File: src/rtl/serial_subtractor_if.sv
// Start/done handshake and operand/result bundle for the bit-serial subtractor.
// The master drives the request side; the slave returns status and result.
interface serial_subtractor_if #(
    parameter int unsigned WIDTH = 8
);
    logic             start;
    logic [WIDTH-1:0] a;
    logic [WIDTH-1:0] b;
    logic             bin;
    logic             busy;
    logic             done;
    logic [WIDTH-1:0] diff;
    logic             bout;
    logic             zero;

    modport master (
        output start, a, b, bin,
        input  busy, done, diff, bout, zero
    );

    modport slave (
        input  start, a, b, bin,
        output busy, done, diff, bout, zero
    );
endinterface

File: src/rtl/serial_subtractor.sv
// Bit-serial a - b - bin, one bit per clock LSB first, with a start/done handshake.
// Results are published only on the final bit, so partial sums never reach the outputs.
module serial_subtractor #(
    parameter int unsigned WIDTH = 8
) (
    input logic           clk,
    input logic           rst_n,
    serial_subtractor_if.slave bus
);
    localparam int unsigned CntW = $clog2(WIDTH + 1);
    localparam logic [CntW-1:0] LastBit = CntW'(WIDTH - 1);

    typedef enum logic [1:0] {StIdle, StBusy, StDone} state_e;

    state_e           state_q;
    logic [WIDTH-1:0] a_sr_q;
    logic [WIDTH-1:0] b_sr_q;
    logic [WIDTH-2:0] d_sr_q;
    logic             borrow_q;
    logic [CntW-1:0]  cnt_q;

    logic             x;
    logic             y;
    logic             d;
    logic             borrow_d;
    logic [WIDTH-1:0] res;

    always_comb begin
        x        = a_sr_q[0];
        y        = b_sr_q[0];
        d        = x ^ y ^ borrow_q;
        borrow_d = (~x & y) | (~x & borrow_q) | (y & borrow_q);
        // Difference bits enter at the MSB; after WIDTH shifts the LSB sits at bit 0.
        res      = {d, d_sr_q};
    end

    always_ff @(posedge clk or negedge rst_n) begin
        if (!rst_n) begin
            state_q  <= StIdle;
            a_sr_q   <= '0;
            b_sr_q   <= '0;
            d_sr_q   <= '0;
            borrow_q <= 1'b0;
            cnt_q    <= '0;
            bus.busy <= 1'b0;
            bus.done <= 1'b0;
            bus.diff <= '0;
            bus.bout <= 1'b0;
            bus.zero <= 1'b0;
        end else begin
            unique case (state_q)
                StIdle: begin
                    if (bus.start) begin
                        a_sr_q   <= bus.a;
                        b_sr_q   <= bus.b;
                        d_sr_q   <= '0;
                        borrow_q <= bus.bin;
                        cnt_q    <= '0;
                        bus.busy <= 1'b1;
                        state_q  <= StBusy;
                    end
                end
                StBusy: begin
                    a_sr_q   <= a_sr_q >> 1;
                    b_sr_q   <= b_sr_q >> 1;
                    d_sr_q   <= res[WIDTH-1:1];
                    borrow_q <= borrow_d;
                    cnt_q    <= cnt_q + CntW'(1);
                    if (cnt_q == LastBit) begin
                        bus.diff <= res;
                        bus.bout <= borrow_d;
                        bus.zero <= (res == '0);
                        bus.busy <= 1'b0;
                        bus.done <= 1'b1;
                        state_q  <= StDone;
                    end
                end
                StDone: begin
                    bus.done <= 1'b0;
                    state_q  <= StIdle;
                end
                default: begin
                    bus.busy <= 1'b0;
                    bus.done <= 1'b0;
                    state_q  <= StIdle;
                end
            endcase
        end
    end
endmodule
File: src/flat_wrapper.sv
// flat-port wrapper written by rule: the top's interface ports become plain ports
module serial_subtractor_flat 
#(
    parameter int unsigned WIDTH = 8
)
  (clk, rst_n, bus_start, bus_a, bus_b, bus_bin, bus_busy, bus_done, bus_diff, bus_bout, bus_zero);
  serial_subtractor_if #(.WIDTH(WIDTH)) bus_i ();
  input logic clk;
  input logic rst_n;
  input wire logic [$bits(bus_i.start)-1:0] bus_start;
  input wire logic [$bits(bus_i.a)-1:0] bus_a;
  input wire logic [$bits(bus_i.b)-1:0] bus_b;
  input wire logic [$bits(bus_i.bin)-1:0] bus_bin;
  output wire logic [$bits(bus_i.busy)-1:0] bus_busy;
  output wire logic [$bits(bus_i.done)-1:0] bus_done;
  output wire logic [$bits(bus_i.diff)-1:0] bus_diff;
  output wire logic [$bits(bus_i.bout)-1:0] bus_bout;
  output wire logic [$bits(bus_i.zero)-1:0] bus_zero;
  assign bus_i.start = bus_start;
  assign bus_i.a = bus_a;
  assign bus_i.b = bus_b;
  assign bus_i.bin = bus_bin;
  assign bus_busy = bus_i.busy;
  assign bus_done = bus_i.done;
  assign bus_diff = bus_i.diff;
  assign bus_bout = bus_i.bout;
  assign bus_zero = bus_i.zero;
  serial_subtractor #(.WIDTH(WIDTH)) u_core (.clk(clk), .rst_n(rst_n), .bus(bus_i));
endmodule
File: config.mk
export PLATFORM = ihp-sg13g2
export DESIGN_NAME = serial_subtractor_flat
export DESIGN_NICKNAME = d
export VERILOG_FILES = /design/src/rtl/serial_subtractor_if.sv /design/src/rtl/serial_subtractor.sv /design/src/flat_wrapper.sv
export SDC_FILE = /design/constraint.sdc
export NUM_CORES = 1
export LEC_CHECK = 0
export ABC_AREA = 1
export BUFFER_PORTS_ARGS = -buffer_cell sg13g2_buf_2
export CORE_MARGIN = 20
export CORE_UTILIZATION = 60
export CTS_CLUSTER_SIZE = 8
export DETAILED_ROUTE_END_ITERATION = 8
export PLACE_DENSITY = 0.86
export SYNTH_ARGS = -nofsm -noshare
export SYNTH_HDL_FRONTEND = slang
export SYNTH_SLANG_ARGS = --single-unit
File: constraint.sdc
create_clock -name clk -period 2.3 [get_ports clk]
set_clock_uncertainty 0.2 [all_clocks]
set_input_delay 0.23 -clock clk [delete_from_list [all_inputs] [get_ports clk]]
set_output_delay 0.23 -clock clk [all_outputs]
set_load 0.005 [all_outputs]
File: ihp-sg13g2_excerpts/config.mk
# Excerpt of ihp-sg13g2/config.mk
# A value set with ?= is a default, which the design's own settings replace.
export DONT_USE_CELLS += \
sg13g2_lgcp_1 \
sg13g2_sighold \
sg13g2_slgcp_1 \
sg13g2_dfrbp_2
export MIN_ROUTING_LAYER    ?= Metal2
export MAX_ROUTING_LAYER    ?= Metal5
File: ihp-sg13g2_excerpts/tech.lef
# Excerpt of ihp-sg13g2/lef/sg13g2_tech.lef
LAYER Metal2
  TYPE ROUTING ;
  DIRECTION VERTICAL ;
  PITCH 0.48 ;
  WIDTH 0.20 ;
END Metal2
LAYER Metal3
  TYPE ROUTING ;
  DIRECTION HORIZONTAL ;
  PITCH 0.42 ;
  WIDTH 0.20 ;
END Metal3
LAYER Metal4
  TYPE ROUTING ;
  DIRECTION VERTICAL ;
  PITCH 0.48 ;
  WIDTH 0.20 ;
END Metal4
LAYER Metal5
  TYPE ROUTING ;
  DIRECTION HORIZONTAL ;
  PITCH 0.42 ;
  WIDTH 0.20 ;
END Metal5
# Excerpt of ihp-sg13g2/lef/sg13g2_stdcell.lef
SITE CoreSite
  CLASS CORE ;
  SIZE 0.48 BY 3.78 ;
END CoreSite
File: ihp-sg13g2_excerpts/setRC.tcl
# Excerpt of ihp-sg13g2/setRC.tcl
# Resistance in kohm and capacitance in pF, per um of wire. Final timing uses extracted values instead.
set_layer_rc -layer Metal2 -resistance 2.53519E-03 -capacitance 1.69121E-04
set_layer_rc -layer Metal3 -resistance 1.54329E-03 -capacitance 1.82832E-04
set_layer_rc -layer Metal4 -resistance 6.31424E-04 -capacitance 1.66454E-04
set_layer_rc -layer Metal5 -resistance 6.84051E-04 -capacitance 8.57431E-05
set_wire_rc -signal -resistance 2.07259E-03 -capacitance 1.73072E-04
set_wire_rc -clock -resistance 2.48603E-03 -capacitance 1.44812E-04
File: ihp-sg13g2_excerpts/cells.lib
/* An excerpt, not the whole library; the values are those that the flow read. Cells: for some kinds
   of gate, the type with the most instances after synthesis (run 1). Some cells of the worst setup
   path after synthesis (run 1) are included. Some of that path's arcs have their delay table, with
   only the index points near the path's slews and loads. The other tables are samples, cut to their
   first index points. Other cells, attributes and tables are omitted. */
/* ihp-sg13g2/lib/sg13g2_stdcell_typ_1p20V_25C.lib */
library (sg13g2_stdcell_typ_1p20V_25C) {
  delay_model : table_lookup;
  capacitive_load_unit (1,pf);
  leakage_power_unit : "1pW";
  time_unit : "1ns";
  voltage_unit : "1V";
  nom_temperature : 25;
  nom_voltage : 1.2;
  operating_conditions (sg13g2_stdcell_typ_1p20V_25C) {
    process : 1;
    temperature : 25;
    voltage : 1.2;
  }
  power_lut_template (POWER_7x7ds1) {
    variable_1 : input_transition_time;
    variable_2 : total_output_net_capacitance;
  }
  lu_table_template (TIMING_DELAY_7x7ds1) {
    variable_1 : input_net_transition;
    variable_2 : total_output_net_capacitance;
  }
  power_lut_template (passive_POWER_7x1ds1) {
    variable_1 : input_transition_time;
  }
  cell (sg13g2_buf_4) {
    area : 14.5152;
    pin (X) {
      direction : "output";
      function : "A";
      timing () {
        related_pin : "A";
        timing_sense : positive_unate;
        timing_type : combinational;
        cell_fall (TIMING_DELAY_7x7ds1) {
          index_1 ("0.0186, 0.0966, 0.174");
          index_2 ("0.001, 0.0936");
          values ( \
            "0.0624446, 0.126646", \
            "0.0998451, 0.165055", \
            "0.124525, 0.191821" \
          );
        }
      }
    }
    pin (A) {
      direction : "input";
      capacitance : 0.00370215;
    }
  }
  cell (sg13g2_dfrbpq_1) {
    area : 48.9888;
    cell_leakage_power : 510.516;
    pin (Q) {
      direction : "output";
      function : "IQ";
      timing () {
        related_pin : "CLK";
        timing_sense : non_unate;
        timing_type : rising_edge;
        cell_fall (TIMING_DELAY_7x7ds1) {
          index_1 ("0.0186, 0.0966");
          index_2 ("0.001, 0.0234, 0.039");
          values ( \
            "0.154285, 0.209118, 0.243731", \
            "0.191894, 0.246853, 0.281603" \
          );
        }
      }
    }
    pin (CLK) {
      direction : "input";
      capacitance : 0.00276968;
      internal_power () {
        rise_power (passive_POWER_7x1ds1) {
          index_1 ("0.0186, 0.0966, 0.174");
          values ( \
            "0.0110468, 0.0106605, 0.0106869" \
          );
        }
      }
    }
    pin (D) {
      direction : "input";
      capacitance : 0.00141962;
    }
    pin (RESET_B) {
      direction : "input";
      capacitance : 0.00508666;
    }
    ff (IQ,IQN) {
      clear : "RESET_B'";
      clocked_on : "CLK";
      next_state : "D";
    }
  }
  cell (sg13g2_inv_4) {
    area : 10.8864;
    pin (Y) {
      direction : "output";
      function : "!(A)";
      timing () {
        related_pin : "A";
        timing_sense : negative_unate;
        timing_type : combinational;
        cell_rise (TIMING_DELAY_7x7ds1) {
          index_1 ("0.0186, 0.0966, 0.174");
          index_2 ("0.001, 0.0936");
          values ( \
            "0.01671, 0.0844096", \
            "0.031066, 0.126824", \
            "0.0379709, 0.16034" \
          );
        }
      }
    }
    pin (A) {
      direction : "input";
      capacitance : 0.0112211;
    }
  }
  cell (sg13g2_nand2_1) {
    area : 7.2576;
    cell_leakage_power : 81.2456;
    pin (Y) {
      direction : "output";
      function : "!(A*B)";
    }
    pin (A) {
      direction : "input";
      capacitance : 0.00288593;
    }
    pin (B) {
      direction : "input";
      capacitance : 0.00297812;
    }
  }
  cell (sg13g2_nand2_2) {
    area : 10.8864;
    pin (Y) {
      direction : "output";
      function : "!(A*B)";
      timing () {
        related_pin : "A";
        timing_sense : negative_unate;
        timing_type : combinational;
        cell_fall (TIMING_DELAY_7x7ds1) {
          index_1 ("0.0186, 0.0966");
          index_2 ("0.001, 0.0468");
          values ( \
            "0.027759, 0.128487", \
            "0.0486642, 0.169885" \
          );
        }
      }
      timing () {
        related_pin : "B";
        timing_sense : negative_unate;
        timing_type : combinational;
        cell_fall (TIMING_DELAY_7x7ds1) {
          index_1 ("0.0186, 0.0966");
          index_2 ("0.001, 0.0468, 0.078");
          values ( \
            "0.0335398, 0.133185, 0.199677", \
            "0.0573555, 0.170153, 0.237361" \
          );
        }
      }
    }
    pin (A) {
      direction : "input";
      capacitance : 0.00559162;
    }
    pin (B) {
      direction : "input";
      capacitance : 0.00571313;
    }
  }
  cell (sg13g2_nor2_1) {
    area : 7.2576;
    cell_leakage_power : 82.9235;
    pin (Y) {
      direction : "output";
      function : "!(A+B)";
      internal_power () {
        related_pin : "B";
        rise_power (POWER_7x7ds1) {
          index_1 ("0.0186, 0.0966");
          index_2 ("0.001, 0.0234, 0.039");
          values ( \
            "0.00214703, 0.00254861, 0.00255102", \
            "0.00206685, 0.00230515, 0.00233929" \
          );
        }
      }
    }
    pin (A) {
      direction : "input";
      capacitance : 0.00304068;
    }
    pin (B) {
      direction : "input";
      capacitance : 0.00291906;
    }
  }
  cell (sg13g2_o21ai_1) {
    area : 9.072;
    cell_leakage_power : 126.64;
    pin (Y) {
      direction : "output";
      function : "!((A1+A2)*B1)";
      timing () {
        related_pin : "A1";
        timing_sense : negative_unate;
        timing_type : combinational;
        cell_rise (TIMING_DELAY_7x7ds1) {
          index_1 ("0.0186, 0.0966");
          index_2 ("0.001, 0.0234");
          values ( \
            "0.0668415, 0.223627", \
            "0.0953483, 0.256032" \
          );
        }
      }
    }
    pin (A1) {
      direction : "input";
      capacitance : 0.00337155;
    }
    pin (A2) {
      direction : "input";
      capacitance : 0.0033406;
    }
    pin (B1) {
      direction : "input";
      capacitance : 0.00320963;
    }
  }
}
Use of the excerpt's cells after synthesis (run 1)
{"cell_type": "dfrbpq_1", "count": 42, "area_um2": 2057.5}
{"cell_type": "nor2_1", "count": 38, "area_um2": 275.8}
{"cell_type": "nand2_1", "count": 34, "area_um2": 246.8}
{"cell_type": "o21ai_1", "count": 18, "area_um2": 163.3}
{"cell_type": "nand2_2", "count": 4, "area_um2": 43.5}
{"cell_type": "inv_4", "count": 2, "area_um2": 21.8}
{"cell_type": "buf_4", "count": 1, "area_um2": 14.5}
{"cell_type": "types not in the excerpt (11)", "count": 66, "area_um2": 557.0}
{"cell_type": "all cells", "count": 205, "area_um2": 3380.2}

Worst setup path after synthesis (run 1), arc by arc
OpenSTA, ideal clock, no wires.
{"block": "synth_launch", "kind": "register -> register", "launch_clk_at_ns": 0.0000}
{"cell_type": "dfrbpq_1", "arc": "CLK to Q", "edge_in_out": "rise to fall", "input_transition_ns": 0.0000, "output_load_pF": 0.0110, "cell_delay_ns": 0.1698}
{"cell_type": "inv_4", "arc": "A to Y", "edge_in_out": "fall to rise", "input_transition_ns": 0.0432, "output_load_pF": 0.0141, "cell_delay_ns": 0.0320}
{"cell_type": "nand2_2", "arc": "A to Y", "edge_in_out": "rise to fall", "input_transition_ns": 0.0263, "output_load_pF": 0.0358, "cell_delay_ns": 0.1079}
{"cell_type": "inv_4", "arc": "A to Y", "edge_in_out": "fall to rise", "input_transition_ns": 0.1169, "output_load_pF": 0.0200, "cell_delay_ns": 0.0540}
{"cell_type": "nand2_2", "arc": "B to Y", "edge_in_out": "rise to fall", "input_transition_ns": 0.0442, "output_load_pF": 0.0321, "cell_delay_ns": 0.1119}
{"cell_type": "buf_4", "arc": "A to X", "edge_in_out": "fall to fall", "input_transition_ns": 0.1100, "output_load_pF": 0.0308, "cell_delay_ns": 0.1252}
{"cell_type": "o21ai_1", "arc": "A1 to Y", "edge_in_out": "fall to rise", "input_transition_ns": 0.0408, "output_load_pF": 0.0014, "cell_delay_ns": 0.0778}
{"block": "synth_path_end", "arrival_ns": 0.6787, "required_ns": 1.9729, "slack_ns": 1.2941}

==> impl_metrics.toml, run 1 <==
[outcome]
run_status = "completed"

[drt]
vias = 1482
drc_errors = 0
totalWireLength_um = 5430
vias_per_cell = 5.57
ant_nets = 0
drt_iter0_drc = 108
first_pass_iters = 4
wl_per_cell_um = 20.4

[worst_setup_path]
cp_top_family = "buffers and inverters"
cp-start-kind = "primary input"
worstPathMaxFanout = 8
crit_slowest_cell = "dlygate4sd3_1"
critPathBufInv = 5
crit_arrival_ps = 1310
reg2reg_depth = 9
slowest_delay_ps = 350
crit_required_ps = 2160
critical_path_depth = 5
criticalPathCategory = "in2async"
crit_top_cell = "buf_1"
critPathCaptureType = "asynchronous set/reset pin"
crit_chain = "dlygate4sd3_1 > buf_2 > buf_1 > buf_1 > buf_1"

[floorplan]
die_width_um = 115
chipHeight_um = 115
rows = 19
ios = 32
coreArea_um2 = 5380
floorplan.die_area_um2 = 13200
start_util = 0.629
well_tap_count = 0

[timing]
tightest_slew_ps = 223
hold_slack_ps = 27.9
drv_fanout = 0
rsz0062_at_grt = "no"
setup_viol = 0
finalMaxSlewViolations = 0
finalCriticalPeriod_ps = 1450
hold_viol = 0
fmax_mhz = 691
timing.setup.tns_ps = 0
fin_crit_sh = 0.629
relSlewSlack = 0.911

[yosys]
yosys_warnings = 1
ys_ff_latch = 42
syn-num-nets = 225
synthCells = 205
syn-mean-instance-area_um2 = 16.5
yosysSeqAreaShare = 0.609
ys_types = 18
syn_area_um2 = 3380

[clocking]
cts-buffers-inserted = 9
cts_setup_buffers = 0
clock_latency_ps = 220
cts.sinks = 42
cts-resized-gates = 0
cts_tree = "built"
path_clk_slew_ps = 40
root_buffer = "buf_4"
ctsHtreeMaxLevel = 3
hold_buffers = 2
cts_max_path_buffers = 2

[global_routing]
grt_pass1_wl_um = 8650
grt_max_degree = 9
grt_pass1_vias = 1499
grt_overflow = 0
grt_use_total = 0.0612
antenna_found_initial = 0

[place]
port_buffers = 31
gp_congestion = 0.477
dpl.hpwl_um = 4170

[pwr]
leakagePower_nw = 113
pwr_density_cell_nw_per_um2 = 638
ir_drop_mv = 4.95

[layout]
fillers = 244
fin_nets = 282
num_antenna_cells = 0
drive_above_1_share = 0.184
area_growth_pct = 16.8

[run]
drv_cap = 0

[worst_hold_path]
min_path_cells = 3
hold_path_class = "in2reg"
==> synthesized netlist by cell type (all sizes together) <==
master / number / area, µm²
dfrbpq: 42 / 2060
nor2: 39 / 287
nand2: 38 / 290
nor3: 29 / 263
inv: 19 / 118
o21ai: 18 / 163
buf: 7 / 63.5
a21oi: 6 / 54.4
xnor2: 3 / 43.5
nand3: 2 / 18.1
a21o: 1 / 12.7
nand2b: 1 / 9.07
==> kinds of logic (layout without fill, tap and decap cells) <==
kind of cell,Yosys count,in the layout,share of synthesized area
buf+inv,26,87,0.0537
simple gates,109,109,0.257
flops,42,42,0.609
compound gates,25,25,0.0682
xor+xnor,3,3,0.0129
==> placed cells by master, fill, tap and decap left out, drive strengths merged <==
| master | netlist | layout |
|---|---|---|
| o21ai | 18 | 18 |
| dfrbpq | 42 | 42 |
| xnor2 | 3 | 3 |
| dlygate4sd3 | 0 | 3 |
| buf | 7 | 59 |
| nand2 | 38 | 38 |
| nor2 | 39 | 39 |
| nor3 | 29 | 29 |
| a21oi | 6 | 6 |
| inv | 19 | 25 |
| nand2b | 1 | 1 |
| nand3 | 2 | 2 |
| a21o | 1 | 1 |
==> routing by layer <==
layer	global-route usage	routed length, µm	vias to the layer above	part of all wire
Metal5	0	0	-	0
Metal4	0	153	0	0.028
Metal2	0.160	2890	637	0.53
Metal1	-	-	813	-
Metal3	0.0933	2390	32	0.44
==> per-stage QoR <==
step | worst slack (ps) | area (µm²) | util | cells | total power [mW]
after floorplan | 1290 | 3380 | - | 205 | 1.99
after global placement | 970 | 3740 | 0.695 | 248 | 2.20
after detailed placement | 940 | 3740 | 0.695 | 248 | 2.21
after CTS | 930 | 3930 | 0.731 | 265 | 2.53
after global routing | 819 | 3950 | 0.734 | 266 | 2.67
final | 853 | 3950 | 0.734 | 266 | 2.52
==> final timing paths <==
check                                         startpoint                             end  slack (ps)
max in group clk           u_core.state_q[1]$_DFFE_PN0P_     u_core.cnt_q[3]$_DFFE_PN0P_         920
max reg2reg                u_core.state_q[1]$_DFFE_PN0P_     u_core.cnt_q[3]$_DFFE_PN0P_         920
min reg2reg                  u_core.bus.bout$_DFFE_PN0P_     u_core.bus.bout$_DFFE_PN0P_          90
max                                                rst_n    u_core.b_sr_q[1]$_DFFE_PN0P_         850
min                                             bus_b[2]    u_core.b_sr_q[2]$_DFFE_PN0P_          30
min in group asynchronous                          rst_n  u_core.bus.diff[6]$_DFFE_PN0P_         380
==> sequential cells by signal, summed over array words and instances, names as in the netlist <==
register         count
u_core.a_sr_q        8
u_core.b_sr_q        8
u_core.bus.diff      8
u_core.d_sr_q        7
u_core.cnt_q         4
u_core.state_q       2
u_core.borrow_q      1
u_core.bus.bout      1
u_core.bus.busy      1
u_core.bus.done      1
u_core.bus.zero      1
==> power by group <==
part	switching, mW	internal [mW]
sequential	0.111	1.45
combinational	0.370	0.276
clock	0.163	0.152
total	0.644	1.87
==> tightest hold or removal path, delay by kind of cell <==
family                 cells  cell delay [ps]
AND/OR/NAND/NOR            2              100
buffers and inverters      1               50
==> area by class of cell <==
type,instances,area (µm²),share of cell area
clock buffer,9,131,0.0331
clock inverter,6,32.7,0.00827
inverter,19,118,0.0299
multi-input combinational,137,1140,0.289
sequential,42,2060,0.521
timing repair buffer,53,468,0.119
(Power assumes the default switching activity.)
==> inputs of run 2 (changes only) <==
Settings changed: ABC_AREA 1 to 0, CORE_ASPECT_RATIO from default to 1.75, CORE_UTILIZATION 60 to 50, PLACE_DENSITY 0.86 to 0.76.
Clock period 2.3 ns to 1.2 ns, I/O delays scaled along.
==> impl_metrics.toml, run 2 <==
[yosys]
syn-mean-instance-area_um2 = 23.0
ys_top_cells_by_count = "42 x dfrbpq_1, 38 x mux2_1, 14 x inv_1, 12 x a22oi_1"
synth_top_cell_area_share = 0.595
ys_types = 25
ys.flop_type = "dfrbpq_1"
syn-num-nets = 170
ys_ff_latch = 42
synthCells = 150
syn_area_um2 = 3460
synth_area_leaders = "dfrbpq_1 60%, mux2_1 20%, a22oi_1 3.8%, inv_1 2.2%, nand2b_1 1.8%"
yosys_warnings = 1
yosysSeqAreaShare = 0.595
synth_largest_area_cell = "dfrbpq_1"
synth.most_common_cell = "dfrbpq_1"

[clocking]
cts-buffers-inserted = 9
root_buffer = "buf_4"
cts.sinks = 42
path_clk_slew_ps = 40
clock_latency_ps = 220
ctsHtreeMaxLevel = 3
cts_tree = "built"
cts_max_path_buffers = 2

[layout]
final_common_cell = "dfrbpq_1"
area_growth_pct = 22.8
fin_cells = 229
drive_above_1_share = 0.236
reg_top3 = "u_core.a_sr_q (8), u_core.b_sr_q (8), u_core.bus.diff (8)"
fin_nets = 245
stdcell_area_um2 = 4240
num_antenna_cells = 0
layout_common_cells = "42 x dfrbpq_1, 38 x mux2_1, 37 x buf_2"

[worst_setup_path]
cp_top_family = "simple AND/OR/NAND/NOR gates"
slowest_delay_ps = 200
crit_slowest_cell = "dfrbpq_1"
crit_chain = "nand3_1 > nor2_2 > nand2_2 > inv_4 > buf_8 > mux2_1"
crit_arrival_ps = 1050
r2r_slack_ps = 60
critPathCaptureType = "flip-flop"
cp-start-kind = "flip-flop"
critical_path_depth = 6
worstPathMaxFanout = 8
criticalPathCategory = "reg2reg"
crit_required_ps = 1110
reg2reg_depth = 6
critPathBufInv = 2

[floorplan]
coreArea_um2 = 6600
chipHeight_um = 150
floorplan.die_area_um2 = 15400
rows = 28
start_util = 0.523
die_width_um = 103
ios = 32
well_tap_count = 0

[pwr]
total_power_mw = 5.05
ir_drop_mv = 7.80
pwr_density_cell_nw_per_um2 = 1190
leakagePower_nw = 178

[place]
place_area_um2 = 3760
port_buffers = 31
post-place-cells = 195
dpl.hpwl_um = 4490
gp_congestion = 0.495

[worst_hold_path]
hold_path_class = "reg2reg"
min_path_cells = 2

[timing]
tightest_slew_ps = 224
fin_crit_sh = 0.952
setup_viol = 0
hold_viol = 0
fmax_mhz = 875
hold_slack_ps = 99.4
rsz0062_at_grt = "yes"
finalCriticalPeriod_ps = 1140
finalMaxSlewViolations = 0
drv_fanout = 0
relSlewSlack = 0.911

[drt]
drc_errors = 0
vias = 1329
totalWireLength_um = 5900
first_pass_iters = 4
vias_per_cell = 5.80
wl_per_cell_um = 25.7
ant_nets = 0
drt_iter0_drc = 52

[outcome]
run_status = "completed"

[global_routing]
grt_overflow = 0
grt_pass1_wl_um = 8940
antenna_found_initial = 0
grt_max_degree = 9
grt_use_total = 0.0556
grt_pass1_vias = 1417

[run]
drv_cap = 0
==> run 2: cell count changes in the layout (fill, tap and decap cells not counted), sizes merged, moves of 2 or more <==
cell	delta
o21ai	-11
dlygate4sd3	+15
nor2b	+2
nor2	-35
buf	+3
nand2b	+6
nand2	-34
nor3	-27
a21oi	-4
mux2	+39
inv	-4
a22oi	+12
==> run 2: what timing repair did <==
item,CTS,global route
resized for setup,1,5
setup buffers,0,1
endpoints found under the hold margin,18,0
endpoints found under the setup margin,1,21
pin swaps,0,1
hold buffers,18,0
==> run 2: cells by family (layout without fill, tap and decap cells) <==
| kind of cell | after synthesis | count (layout) | share of synthesized area |
|---|---|---|---|
| flops | 42 | 42 | 0.595 |
| mux | 39 | 39 | 0.205 |
| simple gates | 24 | 24 | 0.0625 |
| buf+inv | 22 | 101 | 0.0672 |
| compound gates | 21 | 21 | 0.0613 |
| xor+xnor | 2 | 2 | 0.00840 |
==> run 2: area by class of cell <==
cell class / count / area (µm²)
fill: 317 / 2360
sequential: 42 / 2060
multi-input combinational: 86 / 1170
timing repair buffer: 71 / 762
clock buffer: 9 / 131
inverter: 15 / 87.1
clock inverter: 6 / 32.7
==> run 2: power by group <==
part / total (mW) / internal [mW] / switching [mW]
clock: 0.597 / 0.290 / 0.307
combinational: 1.46 / 0.856 / 0.609
sequential: 2.99 / 2.73 / 0.262
total: 5.05 / 3.87 / 1.18
==> run 2: per-stage QoR <==
| stage | setup TNS, ps | utilization | worst slack [ps] |
|---|---|---|---|
| floorplan | 0 | - | 89.6 |
| global placement | 0 | 0.570 | 33.6 |
| detailed placement | -20.3 | 0.570 | -20.3 |
| CTS | 0 | 0.640 | 15.8 |
| global route | -5.91 | 0.643 | -5.91 |
| finish | 0 | 0.643 | 57.7 |
==> run 2: path summary, 6_finish.rpt <==
| path | start | end |
|---|---|---|
| hold / removal | u_core.bus.zero$_DFFE_PN0P_ | u_core.bus.zero$_DFFE_PN0P_ |
| setup / recovery | u_core.cnt_q[1]$_DFFE_PN0P_ | u_core.bus.diff[5]$_DFFE_PN0P_ |
| min in group asynchronous | rst_n | u_core.state_q[1]$_DFFE_PN0P_ |
| max in group asynchronous | rst_n | u_core.bus.diff[5]$_DFFE_PN0P_ |
| hold reg to reg | u_core.bus.zero$_DFFE_PN0P_ | u_core.bus.zero$_DFFE_PN0P_ |
| setup reg to reg | u_core.cnt_q[1]$_DFFE_PN0P_ | u_core.bus.diff[5]$_DFFE_PN0P_ |
==> run 2: layer usage <==
layer   global-route usage  wire length (µm)  vias up
Metal3              0.0733              2210       17
Metal4                   0                76        0
Metal5                   0                 0        -
Metal2               0.163              3610      604
Metal1                   -                 -      708
==> run 2: worst reg2reg max path, stage delays in order (launching register included) <==
cell	delay, ps
dfrbpq_1	200
nand3_1	120
nor2_2	110
nand2_2	100
inv_4	60
buf_8	90
mux2_1	160
